File: src/rtl/hilo_muldiv_unit_if.sv
// Command and result bundle between the control/datapath and the HI/LO multiply-divide unit.
// The core drives the command signals and reads back HI/LO plus the busy/done status.
interface hilo_muldiv_unit_if;
    logic        start;
    logic        flush;
    logic        hi_write;
    logic        lo_write;
    logic        if_unsigned;
    logic [3:0]  alu_op;
    logic [31:0] rs_data;
    logic [31:0] rt_data;
    logic [31:0] hi;
    logic [31:0] lo;
    logic        busy;
    logic        done;

    modport master (
        output start, flush, hi_write, lo_write, if_unsigned, alu_op, rs_data, rt_data,
        input  hi, lo, busy, done
    );

    modport slave (
        input  start, flush, hi_write, lo_write, if_unsigned, alu_op, rs_data, rt_data,
        output hi, lo, busy, done
    );
endinterface

File: src/rtl/hilo_muldiv_unit.sv
// Iterative MULT/MULTU/DIV/DIVU engine that owns the HI/LO registers.
// It does one bit per cycle on magnitudes and fixes the result signs in a final cycle.
module hilo_muldiv_unit (
    input  logic                 clk,
    input  logic                 rst_n,
    hilo_muldiv_unit_if.slave    bus
);

    localparam logic [3:0] ALU_MUL = 4'b1000;
    localparam logic [3:0] ALU_DIV = 4'b1001;

    typedef enum logic [1:0] {StIdle, StMul, StDiv, StFix} state_e;

    state_e      state_q, state_d;
    logic [4:0]  cnt_q, cnt_d;
    // MUL: running product. DIV: {partial remainder, dividend shifting into quotient}.
    logic [63:0] acc_q, acc_d;
    logic [31:0] opb_q, opb_d;
    logic        neg_lo_q, neg_lo_d;
    logic        neg_hi_q, neg_hi_d;
    logic        is_div_q, is_div_d;
    logic [31:0] hi_q, hi_d;
    logic [31:0] lo_q, lo_d;
    logic        done_q, done_d;

    logic        is_signed;
    logic        cmd_mul, cmd_div, cmd_mthi, cmd_mtlo;
    logic [31:0] rs_abs, rt_abs;
    logic [32:0] mul_sum;
    logic [31:0] div_trial;
    logic        div_ge;
    logic [31:0] div_sub;
    logic [63:0] prod_neg;
    logic [31:0] rem_neg, quo_neg;

    assign is_signed = ~bus.if_unsigned;
    assign cmd_mul   = bus.hi_write & bus.lo_write & (bus.alu_op == ALU_MUL);
    assign cmd_div   = bus.hi_write & bus.lo_write & (bus.alu_op == ALU_DIV);
    assign cmd_mthi  = bus.hi_write & ~bus.lo_write;
    assign cmd_mtlo  = bus.lo_write & ~bus.hi_write;

    assign rs_abs = (is_signed & bus.rs_data[31]) ? (32'd0 - bus.rs_data) : bus.rs_data;
    assign rt_abs = (is_signed & bus.rt_data[31]) ? (32'd0 - bus.rt_data) : bus.rt_data;

    assign mul_sum = {1'b0, acc_q[63:32]} + ({33{acc_q[0]}} & {1'b0, opb_q});

    // The shifted partial remainder is 33 bits wide: acc_q[63] is its top bit, so any
    // set top bit guarantees it exceeds the 32-bit divisor and the low 32 bits of the
    // difference are exact.
    assign div_trial = {acc_q[62:32], acc_q[31]};
    assign div_ge    = acc_q[63] | (div_trial >= opb_q);
    assign div_sub   = div_trial - opb_q;

    assign prod_neg = 64'd0 - acc_q;
    assign rem_neg  = 32'd0 - acc_q[63:32];
    assign quo_neg  = 32'd0 - acc_q[31:0];

    always_comb begin
        state_d  = state_q;
        cnt_d    = cnt_q;
        acc_d    = acc_q;
        opb_d    = opb_q;
        neg_lo_d = neg_lo_q;
        neg_hi_d = neg_hi_q;
        is_div_d = is_div_q;
        hi_d     = hi_q;
        lo_d     = lo_q;
        done_d   = 1'b0;

        if (bus.flush) begin
            state_d = StIdle;
        end else begin
            unique case (state_q)
                StIdle: begin
                    if (bus.start) begin
                        if (cmd_mul || cmd_div) begin
                            neg_lo_d = is_signed & (bus.rs_data[31] ^ bus.rt_data[31]);
                            neg_hi_d = is_signed & bus.rs_data[31];
                            is_div_d = cmd_div;
                            cnt_d    = 5'd0;
                            if (cmd_mul) begin
                                acc_d   = {32'd0, rt_abs};
                                opb_d   = rs_abs;
                                state_d = StMul;
                            end else if (bus.rt_data == 32'd0) begin
                                // Divide by zero: raw dividend to HI, all-ones to LO, no sign fix.
                                acc_d    = {bus.rs_data, 32'hFFFF_FFFF};
                                opb_d    = 32'd0;
                                neg_lo_d = 1'b0;
                                neg_hi_d = 1'b0;
                                state_d  = StFix;
                            end else begin
                                acc_d   = {32'd0, rs_abs};
                                opb_d   = rt_abs;
                                state_d = StDiv;
                            end
                        end else if (cmd_mthi) begin
                            hi_d = bus.rs_data;
                        end else if (cmd_mtlo) begin
                            lo_d = bus.rs_data;
                        end
                    end
                end
                StMul: begin
                    acc_d = {mul_sum, acc_q[31:1]};
                    cnt_d = cnt_q + 5'd1;
                    if (cnt_q == 5'd31) begin
                        state_d = StFix;
                    end
                end
                StDiv: begin
                    if (div_ge) begin
                        acc_d = {div_sub, acc_q[30:0], 1'b1};
                    end else begin
                        acc_d = {div_trial, acc_q[30:0], 1'b0};
                    end
                    cnt_d = cnt_q + 5'd1;
                    if (cnt_q == 5'd31) begin
                        state_d = StFix;
                    end
                end
                StFix: begin
                    if (is_div_q) begin
                        hi_d = neg_hi_q ? rem_neg : acc_q[63:32];
                        lo_d = neg_lo_q ? quo_neg : acc_q[31:0];
                    end else begin
                        hi_d = neg_lo_q ? prod_neg[63:32] : acc_q[63:32];
                        lo_d = neg_lo_q ? prod_neg[31:0]  : acc_q[31:0];
                    end
                    done_d  = 1'b1;
                    state_d = StIdle;
                end
                default: begin
                    state_d = StIdle;
                end
            endcase
        end
    end

    always_ff @(posedge clk or negedge rst_n) begin
        if (!rst_n) begin
            state_q  <= StIdle;
            cnt_q    <= 5'd0;
            acc_q    <= 64'd0;
            opb_q    <= 32'd0;
            neg_lo_q <= 1'b0;
            neg_hi_q <= 1'b0;
            is_div_q <= 1'b0;
            hi_q     <= 32'd0;
            lo_q     <= 32'd0;
            done_q   <= 1'b0;
        end else begin
            state_q  <= state_d;
            cnt_q    <= cnt_d;
            acc_q    <= acc_d;
            opb_q    <= opb_d;
            neg_lo_q <= neg_lo_d;
            neg_hi_q <= neg_hi_d;
            is_div_q <= is_div_d;
            hi_q     <= hi_d;
            lo_q     <= lo_d;
            done_q   <= done_d;
        end
    end

    assign bus.hi   = hi_q;
    assign bus.lo   = lo_q;
    assign bus.busy = (state_q != StIdle);
    assign bus.done = done_q;

endmodule
File: src/flat_wrapper.sv
// flat-port wrapper written by rule: the top's interface ports become plain ports
module hilo_muldiv_unit_flat 
  (clk, rst_n, bus_start, bus_flush, bus_hi_write, bus_lo_write, bus_if_unsigned, bus_alu_op, bus_rs_data, bus_rt_data, bus_hi, bus_lo, bus_busy, bus_done);
  hilo_muldiv_unit_if bus_i ();
  input  logic clk;
  input  logic rst_n;
  input wire logic [$bits(bus_i.start)-1:0] bus_start;
  input wire logic [$bits(bus_i.flush)-1:0] bus_flush;
  input wire logic [$bits(bus_i.hi_write)-1:0] bus_hi_write;
  input wire logic [$bits(bus_i.lo_write)-1:0] bus_lo_write;
  input wire logic [$bits(bus_i.if_unsigned)-1:0] bus_if_unsigned;
  input wire logic [$bits(bus_i.alu_op)-1:0] bus_alu_op;
  input wire logic [$bits(bus_i.rs_data)-1:0] bus_rs_data;
  input wire logic [$bits(bus_i.rt_data)-1:0] bus_rt_data;
  output wire logic [$bits(bus_i.hi)-1:0] bus_hi;
  output wire logic [$bits(bus_i.lo)-1:0] bus_lo;
  output wire logic [$bits(bus_i.busy)-1:0] bus_busy;
  output wire logic [$bits(bus_i.done)-1:0] bus_done;
  assign bus_i.start = bus_start;
  assign bus_i.flush = bus_flush;
  assign bus_i.hi_write = bus_hi_write;
  assign bus_i.lo_write = bus_lo_write;
  assign bus_i.if_unsigned = bus_if_unsigned;
  assign bus_i.alu_op = bus_alu_op;
  assign bus_i.rs_data = bus_rs_data;
  assign bus_i.rt_data = bus_rt_data;
  assign bus_hi = bus_i.hi;
  assign bus_lo = bus_i.lo;
  assign bus_busy = bus_i.busy;
  assign bus_done = bus_i.done;
  hilo_muldiv_unit u_core (.clk(clk), .rst_n(rst_n), .bus(bus_i));
endmodule
File: config.mk
export PLATFORM = asap7
export DESIGN_NAME = hilo_muldiv_unit_flat
export DESIGN_NICKNAME = d
export VERILOG_FILES = /design/src/rtl/hilo_muldiv_unit_if.sv /design/src/rtl/hilo_muldiv_unit.sv /design/src/flat_wrapper.sv
export SDC_FILE = /design/constraint.sdc
export NUM_CORES = 1
export LEC_CHECK = 0
export ABC_AREA = 1
export BUFFER_PORTS_ARGS = -buffer_cell BUFx2_ASAP7_75t_R
export CORE_ASPECT_RATIO = 1.2
export CORE_MARGIN = 2.5
export CORE_UTILIZATION = 30
export CORNER = BC
export CTS_BUF_LIST = BUFx4_ASAP7_75t_R
export CTS_CLUSTER_DIAMETER = 30
export CTS_CLUSTER_SIZE = 12
export DETAILED_ROUTE_END_ITERATION = 6
export PLACE_DENSITY = 0.5
export SYNTH_ARGS = -nofsm -noshare
export SYNTH_HDL_FRONTEND = slang
export SYNTH_SLANG_ARGS = --single-unit
File: constraint.sdc
# times in ps, capacitances in fF
create_clock -name clk -period 300 [get_ports clk]
set_clock_uncertainty 10 [all_clocks]
set_input_delay 15 -clock clk [delete_from_list [all_inputs] [get_ports clk]]
set_output_delay 15 -clock clk [all_outputs]
set_load 1 [all_outputs]
# Yosys cells after proc, flatten, opt, wreduce, memory -nomap -nowiden
# Index checks and enable logic that the tools add are counted.
[op_classes]
add_sub_neg = 8
multipliers = 0
div_mod_pow = 0
order_cmp = 1
n_eq_ne = 15
shifts = 0
muxes = 41
bitwise_logic = 15
reduce_logical = 14
[op_table]
columns = ["cell", "count"]
rows = [
  ["32-bit two-way mux", 17],
  ["64-bit two-way mux", 5],
  ["64-bit case mux with 3 select lines", 1],
  ["32-bit case mux with 2 select lines", 2],
  ["1-bit by 32-bit subtractor with 32-bit output, first input constant", 4],
  ["1-bit by 64-bit subtractor with 64-bit output, first input constant", 1],
  ["32-bit by 33-bit adder with 33-bit output", 1],
  ["33-bit by 32-bit bitwise AND with 33-bit output", 1],
  ["32-bit greater-or-equal comparator", 1],
  ["32-bit zero test", 1],
  ["32-bit subtractor", 1],
  ["4-bit AND reduction", 3],
  ["2-bit two-way mux", 5],
  ["5-bit two-way mux", 2],
  ["5-bit case mux with 2 select lines", 1],
  ["1-bit bitwise AND", 8],
  ["4-bit equality test, second input constant", 2],
  ["1-bit two-way mux", 7],
  ["2-bit by 1-bit inequality test with 1-bit output, second input constant", 3],
  ["2-bit inequality test, second input constant", 3],
  ["2-bit case mux with 3 select lines", 1],
  ["6-bit AND reduction", 1],
  ["2-bit nonzero test", 3],
  ["5-bit by 1-bit adder with 5-bit output, second input constant", 1],
  ["15 further kinds", 19],
]
[word_totals]
ff_bits = 171
latchBits = 0
ram_bits = 0
rom_bits = 0
inputBits = 75
output_inout_bits = 66
word_cells = 104
mem_count = 0

# Depth between registers and ports, before layout
# Gate-level depths: netlist of run 1.
[logic_depth]
ltp_word = 8
depth_mapped = 17
depth_no_buf = 15

# Worst setup path before layout of run 1
# No wires, ideal clock.
[synth_timing]
kind = "flip-flop to flip-flop"
from = "reg u_core.acc_q[31]"
to = "reg u_core.acc_q[51]"
setup_ps = 15.0
arrival_ps = 275.7
t_required_ps = 275.0
setup_slack_ps = -0.7
path_stages_with_launch = 18
path_buffers = 3
synth_period_minus_slack_ps = 300.7
path_cell_list = "DFFASRHQNx1 BUFx2 INVx1 NOR2x1 FAx1 INVx1 NOR2x1 OAI21x1 OAI21x1 AOI21x1 INVx2 NAND2x2 NAND2x2 BUFx12f BUFx12f NAND3x1 AOI21x1 AOI21x1"
[synth_between]
elab_chain_len = 4
word_cells_on_any_way = 5
cone_classes = "add/sub (1); order compare (1); mux (2); bitwise (1)"
[synth_lines]
columns = ["item", "line_no", "rtl"]
rows = [
  ["start: declaration", "hilo_muldiv_unit.sv:17", "logic [63:0] acc_q, acc_d;"],
  ["start signal: assignment", "hilo_muldiv_unit.sv:144", "acc_q <= 64'd0;"],
  ["start signal: assignment", "hilo_muldiv_unit.sv:155", "acc_q <= acc_d;"],
  ["32-bit greater-or-equal comparator", "hilo_muldiv_unit.sv:51", "assign div_ge = acc_q[63] | (div_trial >= opb_q);"],
  ["1-bit OR", "hilo_muldiv_unit.sv:51", ""],
  ["64-bit two-way mux *", "hilo_muldiv_unit.sv:112", "if (div_ge) begin"],
  ["64-bit case mux with 3 select lines *", "hilo_muldiv_unit.sv:73", "unique case (state_q)"],
]
# Every way passes the cells marked *; elsewhere a longest branch is shown, timed or not.
# A chain may end at the register's enable or synchronous reset.

# Worst setup path after layout of run 1
[layout_timing]
from = "reg u_core.state_q[0]"
to = "reg u_core.acc_q[33]"
[layout_between]
elab_chain_len = 3
word_cells_on_any_way = 8
cone_classes = "eq/ne (4); mux (1); reduce/logical (3)"
[layout_lines]
columns = ["item", "line_no", "rtl"]
rows = [
  ["start: declaration", "hilo_muldiv_unit.sv:14", "state_e state_q, state_d;"],
  ["start signal: assignment", "hilo_muldiv_unit.sv:142", "state_q <= StIdle;"],
  ["start signal: assignment", "hilo_muldiv_unit.sv:153", "state_q <= state_d;"],
  ["2-bit by 1-bit equality test with 1-bit output (tied with other cells)", "hilo_muldiv_unit.sv:73", ""],
  ["3-bit nonzero test (no line) (tied with other cells)", "--", ""],
  ["4-bit AND reduction (no line)", "--", ""],
]
# Parallel ways exist; a longest one is shown, timed or not.

==> results of run 1 <==
-- state kept, by name, indices dropped and copies added (netlist names) --
signal,flops
u_core.is_div_q,1
u_core.cnt_q,5
u_core.opb_q,32
u_core.state_q,2
u_core.neg_hi_q,1
u_core.bus.done,1
u_core.acc_q,64
u_core.bus.hi,32
u_core.bus.lo,32
u_core.neg_lo_q,1
-- timing repair --
| action | CTS | global route |
|---|---|---|
| hold endpoints to repair | 221 | 2 |
| hold buffers | 199 | 2 |
| pin swaps | 1 | 23 |
| resized for setup | 3 | 37 |
| setup endpoints to repair | 3 | 51 |
| setup buffers | 1 | 22 |
-- metrics by stage --
stage	worst slack [ps]	std cells	hold slack (ps)	utilization [%]
final	1.23	3708	0.663	36.0
after floorplan	5.15	2923	-11.9	-
after global routing	-1.13	3708	1.38	36.0
after global placement	2.62	3453	26.8	33.8
after detailed placement	1.38	3453	26.6	33.8
after CTS	0.0317	3684	0.184	35.6
-- final timing paths --
path | end | slack, ps | cells past startpoint | from
max | u_core.acc_q[33] | 1 | 9 | u_core.state_q[0]
min | u_core.acc_q[41] | 0.7 | 5 | bus_rs_data[9]
max reg2reg | u_core.acc_q[33] | 1 | 9 | u_core.state_q[0]
min reg2reg | u_core.bus.lo[8] | 30 | 1 | u_core.bus.lo[8]
max in group asynchronous | u_core.opb_q[2] | 203 | 6 | rst_n
min in group asynchronous | u_core.bus.lo[9] | 15 | 7 | rst_n
-- logic make-up after synthesis --
family	synth area share, %
adders and majority gates	0.523
AOI/OAI and AO/OA	36.7
other	0.0139
and+or+nand+nor	26.2
DFF	20.6
buffers and inverters	9.71
xor gates and xnor gates	6.25
-- report_power, final --
| part | switching [uW] | internal [uW] | total, uW | leakage, uW |
|---|---|---|---|---|
| registers | 391 | 1410 | 1800 | 0.0207 |
| clock network | 399 | 178 | 578 | 0.00252 |
| logic | 4920 | 3390 | 8310 | 0.199 |
-- synthesized netlist by cell type (all sizes together) --
master | instances | share of area [%]
XOR2 | 89 | 4.6
AO221 | 11 | 0.51
AND2 | 185 | 5.2
OA211 | 2 | 0.074
AND3 | 78 | 2.2
TIEHI | 1 | 0.014
AOI211 | 14 | 0.78
NOR3 | 9 | 0.46
NOR2 | 271 | 7.9
OR4 | 8 | 0.26
AOI22 | 44 | 2.0
OR5 | 2 | 0.074
OAI21 | 223 | 8.3
AOI21 | 298 | 11
OR3 | 9 | 0.25
AND4 | 13 | 0.42
OA22 | 11 | 0.51
INV | 419 | 5.9
AO21 | 193 | 5.4
OR2 | 16 | 0.44
BUF | 136 | 3.8
FA | 1 | 0.065
AOI221 | 19 | 1.2
OA21 | 185 | 6.0
AO32 | 6 | 0.22
OAI22 | 13 | 0.60
NAND2 | 246 | 7.1
XNOR2 | 33 | 1.7
DFFASRHQN | 171 | 21
AO31 | 1 | 0.074
MAJ | 11 | 0.46
NAND3 | 35 | 1.9
-- cell type report --
cell class / instances / area (sq um)
clock buffer: 17 / 1.74
clock inverter: 14 / 2.70
fill: 5551 / 662
inverter: 419 / 18.7
multi-input combinational: 2026 / 222
sequential: 171 / 64.8
tap: 326 / 9.51
tie: 171 / 7.48
timing repair buffer: 564 / 46.3
-- tightest hold or removal path, cell delays in order --
cell and delay [ps]:
BUFx2 11, BUFx2 14, INVx1 21, OA21x2 22
AOI21x1 7
-- layer usage --
layer | wire (um) | GRT usage [%] | vias up
M7 | 6 | 0 | -
M6 | 1 | 0 | 2
M5 | 374 | 2.20 | 4
M4 | 993 | 2.92 | 183
M3 | 6460 | 23.0 | 1425
M2 | 3970 | 19.3 | 15800
M1 | - | - | 10100
==> summary.txt, run 1 <==
Synth
  – Mapped Cells: 2753
  – Register bit total from synthesis: 171
  – Count of cell types in the netlist: 44
  – Post-synthesis instance area: 315 sq um
  – YS warnings: 1
  – Seq/Total Area, Yosys: 20.6%
  – Syn_area_per_cell: 0.114 sq um

STA
  – Final Max Tran Viols: 0
  – Setup TNS Final: 0 ps
  – Final Cycle Share: 99.6%
  – Count of final setup violators: 0
  – Hold Violations, Final: 0
  – Crit path time final: 299 ps
  – Slew Limit Headroom: 30.1%
  – RSZ-0062 raised after global routing: yes
  – Slew @ Worst Pin: 224 ps
  – Peak Freq: 3.35 GHz

Route
  – DRC: 0
  – 1st-pass router iterations: 5
  – Post-route antenna net violation count: 0
  – WL final: 11800 um
  – Vias: 27600
  – DRT iter0 DRCs: 478
  – Number of vias per cell: 7.43
  – WL per Instance: 3.18 um

Worst setup path
  – Crit-path leading delay family: buffers and inverters
  – Crit. End Element: flop
  – Worst Path Arrival: 340 ps
  – Most used cell along the critical path: AOI21x1
  – CP Launch Type: flop
  – Crit path buffers/inverters: 4
  – Worst-path fanout max: 47
  – Critical Path RT: 342 ps
  – Critical path class: flop to flop
  – Critical-path cell list: NOR2x1, BUFx6f, INVx1, BUFx3, AOI21x1, OA21x2, AOI211x1, BUFx2, AOI21x1
  – Slowest stage cell, crit path: DFFASRHQNx1
  – Slowest stage delay, CP: 56 ps

GRT
  – Vias in the first global route: 24100
  – Largest net degree at the start of global routing: 72
  – GRT Util Overall: 9.89%
  – First-pass GRT wire length: 16300 um
  – Grt total ovfl: 0

Floorplan
  – Die area: 0.00140 sq mm
  – Die height: 40.5 um
  – Die W: 34.6 um
  – Starting Density: 30.4%
  – Core Region: 0.00103 sq mm
  – IO Pins: 141
  – Num rows: 130

Clocking
  – Clk sink count: 171
  – Cts bufs inserted: 17
  – Deepest level of the CTS H-tree: 4
  – Clock root buffer: BUFx4
  – TritonCTS clock tree: done
  – Clock buffer depth: 2
  – Clk Latency, worst-skew pair: 68 ps
  – Clock transition at path regs: 26 ps

Finish
  – N_diodes: 0
  – Commonest non-fill, non-tap cells in the layout: 396 x INVx1, 340 x BUFx2, 298 x AOI21x1
  – Commonest non-fill, non-tap cell in the layout: INVx1
  – Fraction of layout cells with a size suffix above 1: 36.0%
  – Design area: 373 sq um
  – P&R area growth vs syn: 18.5%
  – NumNets Final: 3446

Place
  – Number of I/O port buffers: 140
  – Detailed-placement wirelength estimate: 9720 um
  – GPL Wtd Cong: 0.618
  – Area after DPL: 349 sq um

Power and ir drop
  – Leakage: 0.223 uW
  – PwrDens: 28700 mW/mm^2
  – Tot Pwr: 10700 uW
  – Max VDD drop: 7.17 mV

Outcome
  – Status: finished, final reports clean

Worst hold path
  – Hold WC Path Type: input port to flop

Job
  – Max cap viols: 0
Power figures use the tool's default switching activity.
==> inputs of run 2 (changes only) <==
SETUP_SLACK_MARGIN = 40.0   (was unset)
==> run 2 against run 1 <==
Effect of this change:
- die area did not move
- register-to-register slack improved by 6 ps
- global-route usage rose by 0.24 points
- wire length rose by 3.1%
- power rose by 5.4%
- first-iteration DRC count fell by 4.8%
- sequential share of layout area fell by 0.61 points
- critical path type unchanged
- clock power fell by 2%
- critical path depth rose by 3
==> summary.txt, run 2 (synthesized netlist as in run 1, its figures left out) <==
Power and ir drop
  – Internal power: 5380 uW (+8.1%)
  – PwrDens: 29100 mW/mm^2 (+1.7%)
  – Logic pwr share: 79.2% (+1.5 points)
  – Switch share: 52.2% (-1.2 points)
  – Part of the power in the clock network: 5.0% (-0.4 points)
  – Register share of total power: 15.8% (-1.1 points)
  – Leakage: 0.237 uW (+6.5%)
  – Max VDD drop: 7.32 mV (+2.1%)
  – Sw Pwr: 5880 uW (+3.0%)

Worst setup path
  – Crit-path leading delay family: simple AND/OR/NAND/NOR gates
  – Critical path class: flop to flop
  – Slowest stage cell, crit path: DFFASRHQNx1
  – CP Launch Type: flop
  – Worst-path fanout max: 6 (-87%)
  – Crit path buffers/inverters: 2 (-2)
  – Critical Path RT: 341 ps (about the same)
  – Crit. End Element: flop
  – Critical-path cell list: XOR2x2, NOR2x1, NAND2x1, OAI21x1, AOI21x1, INVx2, NAND2x2, NAND2x2, INVx2, NAND2x1, AO21x1, AOI21x1
  – Slowest stage delay, CP: 59 ps (+3 ps)
  – Worst Path Arrival: 334 ps (-6 ps)

Clocking
  – TritonCTS clock tree: done
  – Cts bufs inserted: 17 (unchanged)
  – Clock transition at path regs: 28 ps (+2 ps)
  – Clk sink count: 171 (unchanged)
  – Clock root buffer: BUFx4
  – Deepest level of the CTS H-tree: 4 (unchanged)
  – Clock buffer depth: 2 (unchanged)
  – Clk Latency, worst-skew pair: 71 ps (+3 ps)

Place
  – GPL Wtd Cong: 0.630 (+1.9%)
  – Number of I/O port buffers: 140 (unchanged)
  – Area after DPL: 352 sq um (+0.77%)
  – Detailed-placement wirelength estimate: 9740 um (+0.12%)

Route
  – DRT iter0 DRCs: 455 (-4.8%)
  – DRC: 0 (unchanged)
  – 1st-pass router iterations: 4 (-1)
  – WL per Instance: 3.18 um (about the same)
  – Post-route antenna net violation count: 0 (unchanged)
  – Vias: 28400 (+3.0%)
  – Number of vias per cell: 7.42 (-0.14%)
  – WL final: 12200 um (+3.1%)

STA
  – Slew Limit Headroom: 41.3% (+11 points)
  – Crit path time final: 293 ps (-5.67 ps)
  – RSZ-0062 raised after global routing: yes
  – Fin Hold WS: 4.66 ps (+3.99 ps)
  – Slew @ Worst Pin: 188 ps (-35.8 ps)
  – Final Max Tran Viols: 0 (unchanged)
  – Final Cycle Share: 97.7% (-1.9 points)
  – Count of final setup violators: 0 (unchanged)
  – Hold Violations, Final: 0 (unchanged)
  – Peak Freq: 3.41 GHz (+1.9%)

Finish
  – Max FFs per register: 64 (unchanged)
  – Commonest non-fill, non-tap cell in the layout: INVx1
  – NumNets Final: 3560 (+3.3%)
  – Fraction of layout cells with a size suffix above 1: 38.9% (+2.9 points)
  – Largest Register: u_core.acc_q
  – Fill cells: 5557 (+0.11%)
  – Commonest non-fill, non-tap cells in the layout: 387 x INVx1, 344 x BUFx2, 298 x AOI21x1
  – P&R area growth vs syn: 22.8%
  – Design area: 387 sq um (+3.6%)
  – N_diodes: 0 (unchanged)

GRT
  – Largest net degree at the start of global routing: 60 (-17%)
  – GRT Util Overall: 10.1% (+0.24 points)
  – Vias in the first global route: 24300 (+0.86%)
  – First-pass GRT wire length: 16700 um (+2.2%)
  – Grt total ovfl: 0 (unchanged)

Floorplan
  – Die W: 34.6 um (unchanged)
  – Die area: 0.00140 sq mm (unchanged)
  – Core Region: 0.00103 sq mm (unchanged)
  – Starting Density: 30.4% (unchanged)
  – IO Pins: 141 (unchanged)
  – Die height: 40.5 um (unchanged)
  – Num rows: 130 (unchanged)

Worst hold path
  – Hold WC Path Type: input port to flop

Job
  – Max cap viols: 0 (unchanged)

Outcome
  – Status: finished, final reports clean
-- run 2: cell count changes in the layout (fill, tap and decap cells not counted), sizes merged --
cell	change
NAND2	+1
INV	+3
BUF	+111
-- run 2: timing repair --
| action | 4_1_cts | 5_1_grt |
|---|---|---|
| hold endpoints to repair | 279 | 1 |
| pin swaps | 90 | 100 |
| setup buffers | 57 | 55 |
| resized for setup | 52 | 40 |
| cloned | 8 | 1 |
| setup endpoints to repair | 115 | 92 |
| hold buffers | 203 | 1 |
-- run 2: final cells by class --
type,instances,area (sq um),share of cell area (%)
Clock buffer,17,1.74,0.449
Sequential cell,171,64.8,16.8
Inverter,419,18.9,4.90
Timing Repair Buffer,675,57.6,14.9
Multi-Input combinational cell,2027,224,57.9
Clock inverter,15,2.71,0.702
Tap cell,326,9.51,2.46
Timing Repair inverter,2,0.117,0.0302
Tie cell,171,7.48,1.94
-- run 2: worst register-to-register path, delay by kind of cell, from the launching register on --
| kind | cells | stage delay (ps) |
|---|---|---|
| and+or+nand+nor | 5 | 67 |
| DFF | 1 | 59 |
| AOI/OAI and AO/OA | 4 | 58 |
| buffers and inverters | 2 | 41 |
| xor gates and xnor gates | 1 | 38 |
-- run 2: through the flow --
stage | worst slack (ps) | setup TNS [ps] | total power [uW] | utilization [%] | cells
4_1_cts | 11.0 | 0 | 10900 | 36.7 | 3766
6_report | 6.91 | 0 | 11300 | 37.4 | 3823
3_3_place_gp | -0.0666 | -0.0666 | 9910 | 34.0 | 3466
2_1_floorplan | 17.3 | 0 | 8190 | - | 2923
5_1_grt | 1.79 | 0 | 11600 | 37.4 | 3823
3_5_place_dp | -1.68 | -2.95 | 9920 | 34.0 | 3466
-- run 2: power by group through the flow --
stage / Clock (uW) / Sequential, uW / Combinational, uW
floorplan: 0 / 1750 / 6450
global placement: 0 / 1810 / 8100
detailed placement: 0 / 1810 / 8110
CTS: 570 / 1770 / 8560
global route: 597 / 1790 / 9230
finish: 568 / 1780 / 8920
-- run 2: path summary, 6_finish.rpt --
check / start / endpoint / slack, ps / cells past startpoint
max: u_core.acc_q[35] / u_core.acc_q[32] / 7 / 12
min reg2reg: u_core.bus.lo[4] / u_core.bus.lo[4] / 30 / 1
min in group asynchronous: rst_n / u_core.bus.lo[10] / 10 / 5
min: bus_rt_data[22] / u_core.acc_q[22] / 5 / 7
max reg2reg: u_core.acc_q[35] / u_core.acc_q[32] / 7 / 12
max in group asynchronous: rst_n / u_core.acc_q[39] / 183 / 6
-- run 2: metal layers --
layer  track usage (%)  wire [um]  part of all wire [%]
M5                2.40        436                   3.6
M2                20.5       4200                    35
M7                   0          0                     0
M4                2.66        966                   7.9
M3                23.0       6560                    54
M6                   0          0                     0
==> inputs of run 3 (changes only) <==
PLACE_DENSITY = 0.48   (was 0.5)
REMOVE_ABC_BUFFERS = 1   (was unset)
clock period = 330 ps   (was 300 ps; I/O delays follow)
==> run 3 against run 2 <==
Effect of this change:
- global-route usage fell by 0.31 points
- sequential share of layout area rose by 0.45 points
- critical path type unchanged
- final cell count down 2.2%
- core utilization is 0.97 points lower
==> summary.txt, run 3 (synthesized netlist as in run 1, its figures left out) <==
Outcome
  – Status: finished, final reports clean

Clocking
  – Clk Latency, worst-skew pair: 71 ps (about the same)
  – Cts bufs inserted: 17 (unchanged)
  – Clk sink count: 171 (unchanged)
  – Clock root buffer: BUFx4
  – Clock buffer depth: 2 (unchanged)
  – Clock transition at path regs: 26 ps (-2 ps)
  – TritonCTS clock tree: done
  – Deepest level of the CTS H-tree: 4 (unchanged)

GRT
  – Largest net degree at the start of global routing: 67 (+12%)
  – Vias in the first global route: 24500 (+0.84%)
  – GRT Util Overall: 9.82% (-0.31 points)
  – First-pass GRT wire length: 16400 um (-2.1%)
  – Grt total ovfl: 0 (unchanged)

STA
  – Fin Hold WS: 4.25 ps (-0.405 ps)
  – Setup TNS Final: 0 ps (unchanged)
  – Final Max Tran Viols: 0 (unchanged)
  – Count of final setup violators: 0 (unchanged)
  – Slew Limit Headroom: 27.6% (-14 points)
  – Slew @ Worst Pin: 232 ps (+43.9 ps)
  – Crit path time final: 308 ps (+14.8 ps)
  – Peak Freq: 3.25 GHz (-4.8%)
  – Final Cycle Share: 93.3% (-4.4 points)
  – Hold Violations, Final: 0 (unchanged)
  – RSZ-0062 raised after global routing: yes

Worst setup path
  – Reg-to-reg slack, setup: 22 ps (+15 ps)
  – Reg2reg start: u_core.acc_q[54]
  – Worst Path Arrival: 353 ps (+18 ps)
  – Crit. End Element: flop
  – Worst-path fanout max: 6 (unchanged)
  – R2r endpoint: u_core.acc_q[61]
  – Critical Path RT: 375 ps (+34 ps)
  – FF-to-FF path depth: 13 (+1)
  – Critical path class: flop to flop
  – CP Launch Type: flop

Power and ir drop
  – PwrDens: 25800 mW/mm^2 (-12%)
  – Leakage: 0.226 uW (-4.6%)
  – Max VDD drop: 5.92 mV (-19%)

Finish
  – Commonest non-fill, non-tap cell in the layout: INVx1
  – Fraction of layout cells with a size suffix above 1: 37.3% (-1.6 points)
  – Commonest non-fill, non-tap cells in the layout: 388 x INVx1, 386 x BUFx2, 298 x AOI21x1
  – Fill cells: 5501 (-1.0%)
  – N_diodes: 0 (unchanged)
  – Largest Register: u_core.acc_q
  – Max FFs per register: 64 (unchanged)
  – NumNets Final: 3475 (-2.4%)
  – P&R area growth vs syn: 19.6%

Floorplan
  – IO Pins: 141 (unchanged)
  – Die area: 0.00140 sq mm (unchanged)
  – Die height: 40.5 um (unchanged)
  – Die W: 34.6 um (unchanged)
  – Num rows: 130 (unchanged)
  – Starting Density: 30.4% (unchanged)
  – Core Region: 0.00103 sq mm (unchanged)

Worst hold path
  – HP Start: bus_rt_data[30]
  – Hold WC Path Type: input port to flop
  – Hold Path End: u_core.acc_q[30]
  – Worst hold stages: 7 (unchanged)

Job
  – Max cap viols: 0 (unchanged)

Route
  – Number of vias per cell: 7.56 (+1.8%)
  – WL final: 11800 um (-3.1%)
  – DRT iter0 DRCs: 425 (-6.6%)
  – 1st-pass router iterations: 4 (unchanged)
  – Post-route antenna net violation count: 0 (unchanged)
  – WL per Instance: 3.15 um (-0.94%)
  – Vias: 28200 (-0.44%)
  – DRC: 0 (unchanged)

Place
  – Detailed-placement wirelength estimate: 9380 um (-3.6%)
  – Number of I/O port buffers: 140 (unchanged)
  – GPL Wtd Cong: 0.636 (+0.90%)
-- run 3: cell count changes in the layout (fill, tap and decap cells not counted), sizes merged --
cell / previous run / this run
NAND2: 247 / 246
INV: 430 / 429
BUF: 692 / 610
CKINVDC: 6 / 5
-- run 3: cell type report --
class / instances / area, sq um / area share (%)
multi-input combinational: 2026 / 223 / 59.2
clock inverter: 15 / 2.57 / 0.682
inverter: 419 / 18.8 / 5.00
tie: 171 / 7.48 / 1.99
sequential: 171 / 64.8 / 17.2
clock buffer: 17 / 1.74 / 0.461
tap: 326 / 9.51 / 2.52
timing repair buffer: 593 / 48.7 / 12.9
-- run 3: metal layers --
layer | part of all wire [%] | global-route usage, % | vias to the layer above | routed length, um
M7 | 0 | 0 | - | 0
M2 | 36 | 20.8 | 16400 | 4280
M1 | - | - | 10200 | -
M4 | 8.2 | 2.68 | 181 | 963
M3 | 53 | 21.9 | 1502 | 6250
M5 | 2.5 | 1.78 | 0 | 291
M6 | 0 | 0 | 0 | 0
-- run 3: how the worst max path moves through the flow --
stage                      start          endpoint  slack, ps  depth (start not counted)
6_report        u_core.acc_q[54]  u_core.acc_q[61]         22                         13
5_1_grt         u_core.acc_q[31]  u_core.acc_q[53]         18                         16
4_1_cts         u_core.acc_q[31]  u_core.acc_q[57]         32                         15
3_5_place_dp     u_core.acc_q[0]  u_core.acc_q[63]         18                         15
3_3_place_gp     u_core.acc_q[0]  u_core.acc_q[63]         19                         15
2_1_floorplan  u_core.state_q[1]   u_core.acc_q[6]       -866                          6
-- run 3: critical path, cell delays in order, from the launching register on --
cell and delay [ps]:
DFFASRHQNx1 58, BUFx3 19, XNOR2x2 28, AND2x2 21, AND2x2 18, INVx1 12, OAI21x1 11, AOI21x1 15
NAND2x2 18, BUFx6f 19, BUFx2 23, NAND3x1 17, AOI21x1 9, AOI21x1 9
-- run 3: power by group --
part           leakage (uW)  internal (uW)  switching, uW  total [uW]
Sequential           0.0207           1280            411        1700
Combinational         0.203           3090           4390        7480
Clock               0.00254            163            372         534
-- run 3: what timing repair did --
item                                   CTS  global route
pin swaps                               44            30
setup buffers                           68            31
setup endpoints to repair               64            60
gates cloned                             2             3
hold buffers                           247             0
endpoints found under the hold margin  249             0
-- run 3: stage by stage --
stage	setup slack, ps	power [uW]	utilization [%]	cell area (sq um)	instances
after CTS	31.6	9490	35.9	372	3704
final	22.1	9710	36.4	377	3738
after detailed placement	18.0	8490	32.9	340	3355
after floorplan	-866	7260	-	310	2787
after global routing	17.9	10000	36.4	377	3738
after global placement	18.6	8490	32.9	340	3355
